`src/rtl/lock_pkg.sv`:
```
// Shared types and helpers for the keypad front end of the lock.
// State enum, keypad geometry and the row/column to digit encoder.
package lock_pkg;

  typedef enum logic [2:0] {
    IDLE,
    SCAN,
    DEB_PRESS,
    HELD,
    DEB_REL
  } kp_state_e;

  localparam logic [3:0] KEY_NONE = 4'd0;
  localparam int NUM_ROWS = 3;
  localparam int NUM_COLS = 3;

  function automatic logic [3:0] key_encode(
    input logic [1:0] row,
    input logic [1:0] col
  );
    logic [3:0] r4;
    logic [3:0] c4;
    r4 = {2'b00, row};
    c4 = {2'b00, col};
    return (r4 << 1) + r4 + c4 + 4'd1;
  endfunction

endpackage

```
`src/rtl/keypad_col_sync.sv`:
```
// Two-flop synchroniser for the three asynchronous column lines.
// Resets to all-high, the idle level of the pulled-up columns.
module keypad_col_sync (
  input  logic       clk,
  input  logic       rst_n,
  input  logic [2:0] col_async,
  output logic [2:0] col_sync
);

  logic [2:0] meta;

  always_ff @(posedge clk or negedge rst_n) begin
    if (!rst_n) begin
      meta     <= 3'b111;
      col_sync <= 3'b111;
    end else begin
      meta     <= col_async;
      col_sync <= meta;
    end
  end

endmodule

```
`src/rtl/keypad_scan_ctrl.sv`:
```
// 3x3 keypad scanner: row rotation, debounce, encode, valid/ack delivery.
// Optional auto-repeat while held: define KEYPAD_AUTOREPEAT_EN.
module keypad_scan_ctrl
  import lock_pkg::*;
#(
  parameter int SETTLE_CYC     = 64,
  parameter int DEBOUNCE_CYC   = 240000,
  parameter int REPEAT_DLY_CYC = 6000000,
  parameter int REPEAT_CYC     = 2400000
) (
  input  logic       hwclk,
  input  logic       rst_n,
  input  logic       scan_en,
  output logic       keypad_r1,
  output logic       keypad_r2,
  output logic       keypad_r3,
  input  logic       keypad_c1,
  input  logic       keypad_c2,
  input  logic       keypad_c3,
  output logic [3:0] key_code,
  output logic       key_valid,
  input  logic       key_ack,
  output logic       key_held,
  output logic       key_overrun
);

  localparam int M1 =
    (SETTLE_CYC > DEBOUNCE_CYC) ? SETTLE_CYC : DEBOUNCE_CYC;
  localparam int M2 =
    (REPEAT_DLY_CYC > REPEAT_CYC) ? REPEAT_DLY_CYC : REPEAT_CYC;
  localparam int MAXP = (M1 > M2) ? M1 : M2;
  localparam int CW = $clog2(MAXP) + 1;

  kp_state_e state, state_n;
  logic [1:0]    row_q, row_n;
  logic [1:0]    col_q, col_n;
  logic [CW-1:0] cnt, cnt_n, cnt_inc;
  logic [2:0]    col_s;
  logic [2:0]    col_low;
  logic [1:0]    hit_col;
  logic [1:0]    row_nxt;
  logic          cur_low;
  logic          any_low;
  logic          accept;
  logic          drive;

  keypad_col_sync u_sync (
    .clk       (hwclk),
    .rst_n     (rst_n),
    .col_async ({keypad_c3, keypad_c2, keypad_c1}),
    .col_sync  (col_s)
  );

  assign col_low = ~col_s;
  assign any_low = |col_low;
  assign cnt_inc = (&cnt) ? cnt : cnt + 1'b1;
  assign row_nxt = (row_q == 2'd2) ? 2'd0 : row_q + 2'd1;

  always_comb begin
    hit_col = 2'd0;
    priority case (1'b1)
      col_low[0]: hit_col = 2'd0;
      col_low[1]: hit_col = 2'd1;
      col_low[2]: hit_col = 2'd2;
      default:    hit_col = 2'd0;
    endcase
  end

  always_comb begin
    cur_low = col_low[2];
    if (col_q == 2'd0) cur_low = col_low[0];
    else if (col_q == 2'd1) cur_low = col_low[1];
  end

`ifdef KEYPAD_AUTOREPEAT_EN
  logic [CW-1:0] rep_cnt, rep_n;
  logic          rep_first, first_n;
  logic          rep_hit;

  assign rep_hit = rep_first
    ? (rep_cnt >= CW'(REPEAT_DLY_CYC - 1))
    : (rep_cnt >= CW'(REPEAT_CYC - 1));

  always_comb begin
    rep_n   = '0;
    first_n = 1'b1;
    if (state == HELD && state_n == HELD) begin
      if (rep_hit) begin
        first_n = 1'b0;
      end else begin
        rep_n   = (&rep_cnt) ? rep_cnt : rep_cnt + 1'b1;
        first_n = rep_first;
      end
    end
  end

  always_ff @(posedge hwclk or negedge rst_n) begin
    if (!rst_n) begin
      rep_cnt   <= '0;
      rep_first <= 1'b1;
    end else begin
      rep_cnt   <= rep_n;
      rep_first <= first_n;
    end
  end
`endif

  always_comb begin
    state_n = state;
    row_n   = row_q;
    col_n   = col_q;
    cnt_n   = cnt;
    accept  = 1'b0;
    unique case (state)
      IDLE: begin
        if (scan_en) begin
          state_n = SCAN;
          row_n   = 2'd0;
          cnt_n   = '0;
        end
      end
      SCAN: begin
        if (cnt >= CW'(SETTLE_CYC - 1)) begin
          cnt_n = '0;
          if (any_low) begin
            state_n = DEB_PRESS;
            col_n   = hit_col;
            cnt_n   = CW'(1);
          end else begin
            row_n = row_nxt;
          end
        end else begin
          cnt_n = cnt_inc;
        end
      end
      DEB_PRESS: begin
        if (!cur_low) begin
          state_n = SCAN;
          row_n   = row_nxt;
          cnt_n   = '0;
        end else if (cnt >= CW'(DEBOUNCE_CYC - 1)) begin
          state_n = HELD;
          cnt_n   = '0;
          accept  = 1'b1;
        end else begin
          cnt_n = cnt_inc;
        end
      end
      HELD: begin
        if (!cur_low) begin
          state_n = DEB_REL;
          cnt_n   = CW'(1);
        end
`ifdef KEYPAD_AUTOREPEAT_EN
        else if (rep_hit) begin
          accept = 1'b1;
        end
`endif
      end
      DEB_REL: begin
        if (cur_low) begin
          state_n = HELD;
          cnt_n   = '0;
        end else if (cnt >= CW'(DEBOUNCE_CYC - 1)) begin
          state_n = SCAN;
          row_n   = row_nxt;
          cnt_n   = '0;
        end else begin
          cnt_n = cnt_inc;
        end
      end
      default: state_n = IDLE;
    endcase
    // Losing scan permission aborts any press in flight.
    if (!scan_en) begin
      state_n = IDLE;
      row_n   = 2'd0;
      cnt_n   = '0;
      accept  = 1'b0;
    end
  end

  always_ff @(posedge hwclk or negedge rst_n) begin
    if (!rst_n) begin
      state <= IDLE;
      row_q <= 2'd0;
      col_q <= 2'd0;
      cnt   <= '0;
    end else begin
      state <= state_n;
      row_q <= row_n;
      col_q <= col_n;
      cnt   <= cnt_n;
    end
  end

  always_ff @(posedge hwclk or negedge rst_n) begin
    if (!rst_n) begin
      key_code    <= KEY_NONE;
      key_valid   <= 1'b0;
      key_overrun <= 1'b0;
    end else begin
      key_overrun <= 1'b0;
      if (accept && (!key_valid || key_ack)) begin
        key_code  <= key_encode(row_q, col_q);
        key_valid <= 1'b1;
      end else if (accept) begin
        key_overrun <= 1'b1;
      end else if (key_valid && key_ack) begin
        key_valid <= 1'b0;
        key_code  <= KEY_NONE;
      end
    end
  end

  assign drive     = (state != IDLE);
  assign keypad_r1 = !(drive && row_q == 2'd0);
  assign keypad_r2 = !(drive && row_q == 2'd1);
  assign keypad_r3 = !(drive && row_q == 2'd2);
  assign key_held  = (state == HELD) || (state == DEB_REL);

endmodule

```
`config.mk`:
```
export PLATFORM = asap7
export DESIGN_NAME = keypad_scan_ctrl
export DESIGN_NICKNAME = d
export VERILOG_FILES = /design/src/rtl/lock_pkg.sv /design/src/rtl/keypad_col_sync.sv /design/src/rtl/keypad_scan_ctrl.sv
export SDC_FILE = /design/constraint.sdc
export NUM_CORES = 1
export LEC_CHECK = 0
export BUFFER_PORTS_ARGS = -buffer_cell BUFx2_ASAP7_75t_R
export CORE_UTILIZATION = 40
export CORNER = TC
export DETAILED_ROUTE_END_ITERATION = 6
export MAX_ROUTING_LAYER = M5
export SLEW_MARGIN = 40
export SYNTH_ARGS = -nofsm -noshare
export SYNTH_HDL_FRONTEND = slang
export SYNTH_SLANG_ARGS = --single-unit
```
`constraint.sdc`:
```
# times in ps, capacitances in fF
create_clock -name hwclk -period 330 [get_ports hwclk]
set_input_delay 33 -clock hwclk [delete_from_list [all_inputs] [get_ports hwclk]]
set_output_delay 33 -clock hwclk [all_outputs]
set_load 0.5 [all_outputs]
```
**Word-level counts from Yosys, hierarchy flattened**

Cells that the tools add are included.

- Logic and storage cells: 102
- Bits in registers: 43
- Output and inout bits: 10
- Input port bits: 7

- Equality and inequality tests: 19
- Reduce and logical (&&, ||, !) cells: 23
- Bitwise logic cells: 1
- Magnitude comparators: 2
- Multiplexer cells: 43
- Add/sub/neg operators: 5

Operator list:

| kind | number |
|---|---|
| 24-bit 2-to-1 mux | 7 |
| 24-bit one-hot mux with 5 select lines | 1 |
| 24-bit by 1-bit adder with 24-bit output (second input constant) | 1 |
| 24-bit by 18-bit >= comparator with 1-bit output (second input constant) | 1 |
| 24-bit by 6-bit >= comparator with 1-bit output (second input constant) | 1 |
| 3-bit 2-to-1 mux | 8 |
| 24-bit AND reduction | 1 |
| 3-bit inequality test (second input constant) | 7 |
| 2-bit 2-to-1 mux | 10 |
| 3-bit one-hot mux with 5 select lines | 1 |
| 1-bit 2-to-1 mux | 12 |
| 4-bit 2-to-1 mux | 3 |
| 4-bit inequality test (second input constant) | 2 |
| 2-bit one-hot mux with 4 select lines | 1 |
| 3-bit by 2-bit equality test with 1-bit output (second input constant) | 2 |
| 6-bit by 1-bit inequality test with 1-bit output (second input constant) | 1 |
| 6-bit AND reduction | 1 |
| 1-bit logical AND | 5 |
| 5-bit by 1-bit inequality test with 1-bit output (second input constant) | 1 |
| 5-bit AND reduction | 1 |
| 3-bit by 2-bit adder with 4-bit output | 1 |
| 4-bit by 1-bit adder with 4-bit output (second input constant) | 1 |
| 4-bit by 2-bit adder with 4-bit output | 1 |
| 2-bit by 1-bit equality test with 1-bit output (second input constant) | 2 |
| other kinds (15) | 21 |

**Logic depth before layout (Yosys ltp)**

Gate-level depths: netlist (run 1).

- Depth in word-level cells: 9
- Mapped depth: 9
- Gate-level depth less buffers: 6

**Cells and area by module**

From an unflattened synthesis (run 1), not the netlist that was laid out.

- Cell total of the unflattened synthesis: 228
- Area, all modules: 32.878 sq um

Modules (own cells, without submodules):

| module | cells an instance | times used | area each (sq um) | seq. area each (sq um) |
|---|---|---|---|---|
| keypad_scan_ctrl | 215 | 1 | 30.122 | 11.751 |
| keypad_col_sync | 13 | 1 | 2.756 | 2.274 |

**Worst setup path after synthesis (run 1)**

No wires, ideal clock.

- Path kind: register -> register
- From: register state[1]
- To: register cnt[16]
- Path buffers: 0
- Data required time: 309.4 ps
- Clock period less this slack: 321.4 ps
- Path slack: 8.6 ps
- Library setup time: 20.6 ps
- Arrival: 300.9 ps
- Cell stages (with the launch flop): 7
- Cells stage by stage: DFFASRHQNx1 INVx1 AND5x1 AOI21x1 NAND2x1 OR3x1 AND3x1

- Longest elaborated chain between the ends: 3
- Elaborated cells between the ends (all ways): 10
- Those cells by class: eq/ne: 6; mux: 2; reduce/logical: 2

RTL lines:

| item | RTL line | source |
|---|---|---|
| from (decl) | keypad_scan_ctrl.sv:34 | `kp_state_e state, state_n;` |
| from (signal assigned) | keypad_scan_ctrl.sv:190 | `state <= state_n;` |
| 3-bit equality test (tied with other cells) | keypad_scan_ctrl.sv:114 | `unique case (state)` |
| 24-bit one-hot mux with 5 select lines (tied with other cells) | keypad_scan_ctrl.sv:114 |  |
| 24-bit 2-to-1 mux / 2-bit AND reduction (equally long branches) | n/a |  |
| to (signal assigned) | keypad_scan_ctrl.sv:193 | `cnt <= cnt_n;` |
| to (decl) | keypad_scan_ctrl.sv:37 | `logic [CW-1:0] cnt, cnt_n, cnt_inc;` |

Several ways; a longest one is shown, not always the timed one.
A chain may end at the register's enable or synchronous reset.

**Worst setup path in the final report (run 1)**

- From: register cnt[3]
- To: register key_code[0]

- Longest elaborated chain between the ends: 8
- Elaborated cells between the ends (all ways): 10
- Those cells by class: order compare: 1; eq/ne: 1; mux: 5; reduce/logical: 3

RTL lines:

| item | RTL line | source |
|---|---|---|
| 24-bit by 18-bit >= comparator with 1-bit output * | keypad_scan_ctrl.sv:141 | `end else if (cnt >= CW'(DEBOUNCE_CYC - 1)) begin` |
| 1-bit 2-to-1 mux * | keypad_scan_ctrl.sv:141 |  |
| 1-bit 2-to-1 mux * | keypad_scan_ctrl.sv:137 | `if (!cur_low) begin` |
| 1-bit 2-to-1 mux * | keypad_scan_ctrl.sv:114 |  |
| 1-bit 2-to-1 mux * | keypad_scan_ctrl.sv:175 | `if (!scan_en) begin` |
| 1-bit logical AND | keypad_scan_ctrl.sv:204 | `if (accept && (!key_valid \|\| key_ack)) begin` |
| 2-bit by 1-bit inequality test with 1-bit output (no source line) / 2-bit nonzero test (equally long branches) | n/a |  |
| 2-bit AND reduction (no source line) | n/a |  |
| to (signal assigned) | keypad_scan_ctrl.sv:205 | `key_code <= key_encode(row_q, col_q);` |
| to (decl) | keypad_scan_ctrl.sv:20 | `output logic [3:0] key_code,` |

Mark *: on every way between the ends. The rest lies on a longest branch, timed or not.

==> results of run 1 <==
[layer usage]
layer	vias to the layer above	GRT usage [%]	part of all wire, %
M1	919	-	-
M2	1306	13.7	41
M3	71	12.5	51
M4	12	1.82	5.7
M5	0	1.41	1.9
M6	0	-	0
M7	-	-	0
[area by class of cell]
cell class	instances	area [um2]	area share, %
Tap cell	66	1.92	4.88
Clock inverter	2	0.146	0.369
Timing Repair Buffer	44	3.59	9.09
Multi-Input combinational cell	158	16.7	42.3
Sequential cell	37	14.0	35.5
Inverter	21	0.919	2.33
Clock buffer	6	0.569	1.44
Tie cell	37	1.62	4.10
[synth_stat cells (7+ instances only)]
cell and count:
AND2x2 10, OAI21x1 14, DFFASRHQNx1 37, OR2x2 10, OR3x1 12, AO21x1 10, INVx1 21, NAND2x1 17
OA211x2 8, AND4x1 7, AND3x1 19
[placed cells by master (no fill, tap or decap), types with 10 or more instances in the layout]
cell / n
TIEHIx1: 37
AND2x2: 10
INVx1: 21
BUFx2: 27
BUFx3: 21
AND3x1: 19
OAI21x1: 14
NAND2x1: 17
DFFASRHQNx1: 37
AO21x1: 10
OR2x2: 10
OR3x1: 12
[flip-flops by register name (all words and copies together) (netlist names)]
| register | count |
|---|---|
| row_q | 2 |
| col_q | 2 |
| key_overrun | 1 |
| u_sync.meta | 3 |
| state | 3 |
| cnt | 18 |
| u_sync.col_sync | 3 |
| key_code | 4 |
| key_valid | 1 |
[kinds of logic (layout without fill, tap and decap cells)]
kind of cell	Yosys count	count (layout)	share of synthesized area, %
AO/OA/AOI/OAI	49	49	17.6
adder cells (fa/ha/maj)	2	2	1.26
other	1	37	0.135
buffers and inverters	30	73	5.34
AND/OR/NAND/NOR	100	100	29.0
flip-flops	37	37	43.2
XOR/XNOR	7	7	3.46
[worst paths after layout]
kind	start	end	slack, ps	depth (start not counted)
min in group asynchronous	rst_n	key_code[1]	5	1
min reg2reg	u_sync.meta[0]	u_sync.col_sync[0]	45	1
max reg2reg	cnt[3]	key_code[0]	10	7
max	cnt[3]	key_code[0]	10	7
max in group asynchronous	rst_n	u_sync.meta[2]	247	1
min	key_ack	key_overrun	3	3
[stage by stage]
stage | cells | power, mW
6_report | 371 | 0.334
5_1_grt | 371 | 0.349
4_1_cts | 368 | 0.327
3_5_place_dp | 354 | 0.250
3_3_place_gp | 354 | 0.249
2_1_floorplan | 262 | 0.227
[power by group through the flow]
| stage | logic [mW] | registers [mW] | clock network (mW) |
|---|---|---|---|
| after floorplan | 0.122 | 0.105 | 0 |
| after global placement | 0.146 | 0.103 | 0 |
| after detailed placement | 0.146 | 0.103 | 0 |
| after CTS | 0.148 | 0.100 | 0.0791 |
| after global routing | 0.165 | 0.100 | 0.0828 |
| final | 0.157 | 0.100 | 0.0767 |
[timing repair]
| item | CTS | global route |
|---|---|---|
| hold buffers | 6 | 0 |
| setup buffers | 0 | 3 |
| endpoints found under the hold margin | 3 | 0 |
| endpoints found under the setup margin | 0 | 3 |
| resized for setup | 0 | 0 |
[worst max-delay path, delay by kind of cell (launching register included)]
kind            cells  cell delay [ps]
simple gates        3              123
compound gates      3               98
flops               1               72
buf+inv             1               22
==> flow_summary.yaml, run 1 <==
outcome:
  status: "finished, final reports clean"
clocking:
  cts_tree: "built"
  cts_max_path_buffers: 2
  cts_buffers: 5
  path_clk_slew_ps: 36
  clock_latency_ps: 53
  cts_root_buf: "BUFx2"
  h-tree-depth: 2
  clock-sinks: 37
drt:
  antenna_left: 0
  drt-initial-drc-count: 63
  wl_per_cell_um: 1.55
  routed_wirelength_um: 575
  via_per_inst: 6.22
  first_pass_iters: 3
  route.m4.wl_um: 33
  wl_m2_um: 238
  wl_m3_um: 292
  vias: 2308
  drc: 0
synth:
  synthesis.area_um2: 32.5
  yosysTopAreaCell: "DFFASRHQNx1"
  synth_cell_type_count: 36
  ys_warn_count: 1
  ys.flop_type: "DFFASRHQNx1"
  ys_seq_area_share_pct: 43.2
  yosysTopAreaCellShare_pct: 43.2
  avgSynthCellArea_um2: 0.144
  async_flop_share_pct: 100
  ys_ff_latch: 37
  syn_inst: 226
  ys_top_cells_by_area: "DFFASRHQNx1, AND3x1, OAI21x1, NAND2x1, OR3x1"
power_and_ir_drop:
  p_seq_share_pct: 30.0
  ir_worst_vdd_uv: 2370
  power_switching_mw: 0.133
  switching_share_pct: 40.0
  p_int_mw: 0.200
  power_density_nw_per_um2: 8460
  clkPwrFrac_pct: 23.0
  p_comb_share_pct: 47.0
  p_leak_nw: 30.5
global_route:
  grt_usage_pct: 7.87
  grt_max_degree: 38
  grt_overflow: 0
  grt_pass1_vias: 2188
  grt_pass1_wl_um: 958
layout:
  fin_util_pct: 49.4
  fin_nets: 313
  antenna_cells: 0
  fillCellCount: 434
  areaGrowthSynthToFinish_pct: 21.5
  stdcell_area_um2: 39.5
  drive_gt1_share_pct: 32.8
setup_path:
  cp_cell_sequence: "OR4x2 > OR3x2 > AO21x1 > BUFx3 > AOI21x1 > NAND2x1 > AO33x2"
  arrival_ps: 370
  cp_data_required_time_ps: 381
  worstSetupEndpointType: "flop"
  slowest_stage: "DFFASRHQNx1"
  crit_path_max_fanout: 7
  crit_type: "reg -> reg"
  critical-path-max-stage-delay_ps: 72
  start_kind: "flop"
worst_hold_path:
  min-delay-path-class: "in -> reg"
placement:
  io_buffer_count: 16
  hpwl_um: 438
  preCtsSetupSlack_ps: 11.4
  place.gp.congestion: 0.569
  place_area_um2: 38.0
floorplanning:
  die_w_um: 11.0
  initial_utilization_pct: 40.7
  rows: 33
  ios: 17
  die_h_um: 11.0
  die_area_um2: 121
  core-area_um2: 79.9
sta:
  final_hold_viol_count: 0
  timing.final.crit_share_pct: 96.9
  max_freq_ghz: 3.13
  min_period_ps: 320
  finalSetupViolations: 0
  worst_pin_slew_ps: 170
  relSlewSlack_pct: 47.0
  tns_ps: 0
  rsz0062_at_grt: "no"
  timing.hold.ws_ps: 3.29
  clock_skew_ps: 5.09
  fin_ws_ps: 10.2
  slew_viol_final: 0
flow_run:
  maxCapViolations: 0
(Power assumes the default switching activity.)
==> run 2, diff against run 1 <==
clock period = 265 ps   (was 330 ps; I/O delays follow)
==> run 2 against run 1 <==
  * The run now ends with negative setup slack unresolved
  * Global-route usage rose by 0.71 points
  * Sequential share of layout area down 4.8 points
  * Clock skew rose by 0.29 ps
  * Worst setup slack worse by 43 ps
  * Largest power group unchanged
  * Highest routed layer unchanged
==> flow_summary.yaml, run 2 (same netlist as run 1, synthesis figures left out) <==
placement:
  io_buffer_count: 16
  place.gp.congestion: 0.599
  hpwl_um: 469
  place_area_um2: 42.3
flow_run:
  maxCapViolations: 0
sta:
  fin_ws_ps: -32.5
  finalSetupViolations: 32
  min_period_ps: 298
  slew_viol_final: 0
  relSlewSlack_pct: 46.3
  worst_pin_slew_ps: 172
  max_freq_ghz: 3.36
  timing.final.crit_share_pct: 112
  rsz0062_at_grt: "yes"
  final_hold_viol_count: 0
  clock_skew_ps: 5.38
setup_path:
  critical-path-max-stage-delay_ps: 67
  reg2reg_from: "cnt[3]"
  rrSetupSlack_ps: -33
  cp_cell_sequence: "OR4x2 > OR3x2 > AO21x2 > BUFx6f > AOI21x1 > BUFx3 > AO33x2"
  reg2reg_to: "key_code[3]"
  cp_num_buf_inv: 2
  arrival_ps: 335
  crit_type: "reg -> reg"
  slowest_stage: "DFFASRHQNx1"
  start_kind: "flop"
  cp.depth: 7
  cp_top_family: "simple AND/OR/NAND/NOR gates"
  worstRegToRegCells: 7
  worstSetupEndpointType: "flop"
  crit_path_max_fanout: 4
  cp_data_required_time_ps: 303
global_route:
  grt_overflow: 0
  grt_usage_pct: 8.58
  grt_max_degree: 38
  grt_pass1_vias: 2395
  grt_pass1_wl_um: 1060
clocking:
  h-tree-depth: 2
  clock-sinks: 37
  clock_latency_ps: 54
  cts_root_buf: "BUFx2"
  cts_tree: "built"
  cts_buffers: 5
  cts_max_path_buffers: 2
  path_clk_slew_ps: 36
layout:
  largest_register_ffs: 18
  areaGrowthSynthToFinish_pct: 40.5
  multi_input_area_um2: 17.2
  reg_top3: "cnt x18, key_code x4"
  stdcell_area_um2: 45.6
  mostFrequentLayoutCell: "BUFx3"
  drive_gt1_share_pct: 46.0
  regMostFlops: "cnt"
  ff_latch_area_um2: 14.0
  antenna_cells: 0
  fin_nets: 371
  final_cell_mix: "BUFx3, DFFASRHQNx1, TIEHIx1"
  fillCellCount: 451
  fin_util_pct: 57.1
power_and_ir_drop:
  p_leak_nw: 43.1
  ir_worst_vdd_uv: 2910
  power_density_nw_per_um2: 10100
worst_hold_path:
  min-delay-path-class: "in -> reg"
  timing.hold.worst_endpoint: "key_overrun"
  hold_start: "key_ack"
  hold_depth: 4
floorplanning:
  initial_utilization_pct: 40.7
  rows: 33
  core-area_um2: 79.9
  die_w_um: 11.0
  die_h_um: 11.0
  ios: 17
  die_area_um2: 121
drt:
  drc: 0
  wl_per_cell_um: 1.47
  via_per_inst: 6.06
  vias: 2599
  drt-initial-drc-count: 56
  first_pass_iters: 4
  antenna_left: 0
  routed_wirelength_um: 631
outcome:
  violations: "negative setup slack"
  status: "finished with violations"
[run 2: layer usage]
layer | up-vias | wire, um | part of all wire, % | GRT usage (%)
M7 | - | 0 | 0 | -
M6 | 0 | 0 | 0 | -
M5 | 0 | 8 | 1.3 | 1.34
M4 | 12 | 41 | 6.5 | 1.85
M3 | 95 | 321 | 51 | 13.7
M2 | 1457 | 260 | 41 | 15.0
M1 | 1035 | - | - | -
[run 2: how the worst max path moves through the flow]
stage,start,to,slack (ps)
floorplan,cnt[0],cnt[10],-50
global placement,cnt[0],key_code[3],-31
detailed placement,col_q[1],key_code[2],-37
CTS,cnt[1],key_code[3],-34
global route,cnt[1],key_code[3],-41
finish,cnt[3],key_code[3],-33
[run 2: power breakdown]
part           leakage [nW]  switching [mW]  internal (mW)
logic                  36.8           0.113          0.126
registers              5.52         0.00648          0.118
clock network         0.801          0.0579         0.0381
total                  43.1           0.178          0.282
[run 2: repair_timing]
item                                   4_1_cts  5_1_grt
setup buffers                               10        3
setup endpoints to repair                   30       34
gates resized for setup                      5       11
pin swaps                                   31       16
endpoints found under the hold margin        5        1
hold buffers                                10        1
[run 2: tightest hold or removal path: stages]
cell	delay, ps
BUFx2	13
BUFx2	18
NOR2x1	9
AND2x2	18
[run 2: stage by stage]
step	instances	power (mW)	hold WS [ps]	setup TNS, ps	setup slack, ps
after floorplan	262	0.285	-0.168	-1009	-50.1
after detailed placement	397	0.346	32.1	-664	-37.2
final	429	0.460	12.1	-645	-32.5
after CTS	425	0.452	0.402	-652	-33.8
after global routing	429	0.477	10.5	-920	-41.3
after global placement	397	0.345	31.9	-585	-31.0
[run 2: layout make-up]
type / count / area share (%)
clock inverters: 2 / 0.319
multi-input cells: 158 / 37.8
flip-flops and latches: 37 / 30.7
well taps: 66 / 4.22
inverters: 21 / 2.11
clock buffers: 6 / 1.25
tie cells: 37 / 3.55
repair buffers: 102 / 20.1
==> run 3, diff against run 2 <==
clock period = 290 ps   (was 265 ps; I/O delays follow)
==> run 3 against run 2 <==
  * The flow still finishes with violations (negative setup slack)
  * Via count down 0.69%
  * Register-to-register slack better by 24 ps
  * Cell area down 4.0%
  * Combinational power down 18%
  * First-iteration DRC count down 18%
  * Clock power up 5%
  * Critical path depth unchanged
  * Clock skew up 1.2 ps
  * Critical endpoint is now row_q[0]
  * Largest cell class unchanged
  * Largest power group unchanged
==> flow_summary.yaml, run 3 (same netlist as run 1, synthesis figures left out) <==
outcome:
  status: "finished with violations"
  violations: "negative setup slack"
flow_run:
  maxCapViolations: 0
placement:
  place.gp.congestion: 0.617
  io_buffer_count: 16
  hpwl_um: 479
clocking:
  cts_buffers: 5
  cts_root_buf: "BUFx2"
  path_clk_slew_ps: 39
  clock_latency_ps: 55
  h-tree-depth: 2
  cts_max_path_buffers: 2
  clock-sinks: 37
  cts_tree: "built"
layout:
  drive_gt1_share_pct: 42.8
  reg_top3: "cnt x18, key_code x4"
  antenna_cells: 0
  fin_nets: 356
  areaGrowthSynthToFinish_pct: 34.8
  final_cell_mix: "BUFx3, DFFASRHQNx1, TIEHIx1"
  fin_util_pct: 54.8
  fillCellCount: 441
  regMostFlops: "cnt"
  mostFrequentLayoutCell: "BUFx3"
  largest_register_ffs: 18
sta:
  clock_skew_ps: 6.53
  worst_pin_slew_ps: 80.0
  min_period_ps: 298
  max_freq_ghz: 3.35
  rsz0062_at_grt: "yes"
  finalSetupViolations: 10
  relSlewSlack_pct: 75.0
  fin_ws_ps: -8.39
  timing.final.crit_share_pct: 103
  timing.hold.ws_ps: 3.78
  slew_viol_final: 0
  final_hold_viol_count: 0
floorplanning:
  rows: 33
  initial_utilization_pct: 40.7
  die_h_um: 11.0
  core-area_um2: 79.9
  die_w_um: 11.0
  ios: 17
  die_area_um2: 121
setup_path:
  crit_type: "reg -> reg"
  rrSetupSlack_ps: -8
  crit_path_max_fanout: 4
  start_kind: "flop"
  reg2reg_from: "cnt[0]"
  cp_data_required_time_ps: 327
  worstSetupEndpointType: "flop"
  arrival_ps: 335
  worstRegToRegCells: 7
  reg2reg_to: "row_q[0]"
global_route:
  grt_usage_pct: 8.81
  grt_overflow: 0
  grt_pass1_wl_um: 1080
  grt_pass1_vias: 2318
  grt_max_degree: 24
power_and_ir_drop:
  p_leak_nw: 38.5
  p_comb_share_pct: 48.0
  power_switching_mw: 0.159
  ir_worst_vdd_uv: 2150
  p_int_mw: 0.254
  switching_share_pct: 38.5
  clkPwrFrac_pct: 24.5
  p_seq_share_pct: 27.5
  power_density_nw_per_um2: 9420
drt:
  drt-initial-drc-count: 46
  vias: 2581
  wl_per_cell_um: 1.59
  first_pass_iters: 3
  routed_wirelength_um: 657
  antenna_left: 0
  via_per_inst: 6.23
  drc: 0
worst_hold_path:
  min-delay-path-class: "in -> async"
-- run 3: worst max-delay path, cell delays in order, from the launching register on --
cell,delay (ps)
DFFASRHQNx1,67
OR4x2,49
OR3x2,42
AO21x2,31
BUFx6f,19
AND4x2,23
OR4x1,38
OAI21x1,9
-- run 3: metal layers --
| metal | global-route usage [%] | wire (um) |
|---|---|---|
| M2 | 16.0 | 270 |
| M3 | 13.7 | 330 |
| M4 | 1.75 | 47 |
| M5 | 1.37 | 9 |
| M6 | - | 0 |
| M7 | - | 0 |
-- run 3: cell type report --
type / instances / area [um2] / area share (%)
clock buffers: 7 / 0.773 / 1.76
clock inverters: 1 / 0.0875 / 0.200
inverters: 21 / 0.933 / 2.13
multi-input cells: 159 / 17.2 / 39.2
flip-flops and latches: 37 / 14.0 / 32.0
well taps: 66 / 1.92 / 4.39
tie cells: 37 / 1.62 / 3.70
repair buffers: 86 / 7.28 / 16.6
-- run 3: how the worst max path moves through the flow --
stage,startpoint,to,slack (ps),cells after the start
after floorplan,cnt[0],cnt[10],-25,8
after global placement,cnt[0],cnt[14],-10,6
after detailed placement,cnt[0],cnt[14],-13,6
after CTS,cnt[1],row_q[0],-6,7
after global routing,col_q[1],key_code[2],-15,5
final,cnt[0],row_q[0],-8,7
-- run 3: power by group through the flow --
stage | Combinational (mW) | Clock (mW) | Sequential, mW
2_1_floorplan | 0.139 | 0 | 0.120
3_3_place_gp | 0.182 | 0 | 0.118
3_5_place_dp | 0.182 | 0 | 0.118
4_1_cts | 0.195 | 0.103 | 0.114
5_1_grt | 0.208 | 0.107 | 0.114
6_report | 0.198 | 0.101 | 0.114
-- run 3: what timing repair did --
| action | 4_1_cts | 5_1_grt |
|---|---|---|
| gates cloned | 1 | 0 |
| hold endpoints to repair | 18 | 0 |
| resized for setup | 4 | 3 |
| setup buffers | 7 | 2 |
| pin swaps | 18 | 5 |
| setup endpoints to repair | 24 | 27 |
| hold buffers | 13 | 0 |
-- run 3: metrics by stage --
step           TNS [ps]  setup slack, ps  instance area (um2)  cells  total power, mW
4_1_cts           -27.2            -5.62                 43.5    412            0.412
6_report          -56.0            -8.39                 43.8    414            0.413
2_1_floorplan      -355            -25.1                 34.1    262            0.259
3_3_place_gp      -72.4            -10.4                 40.6    383            0.299
5_1_grt            -193            -15.2                 43.8    414            0.429
3_5_place_dp      -96.7            -12.7                 40.6    383            0.300
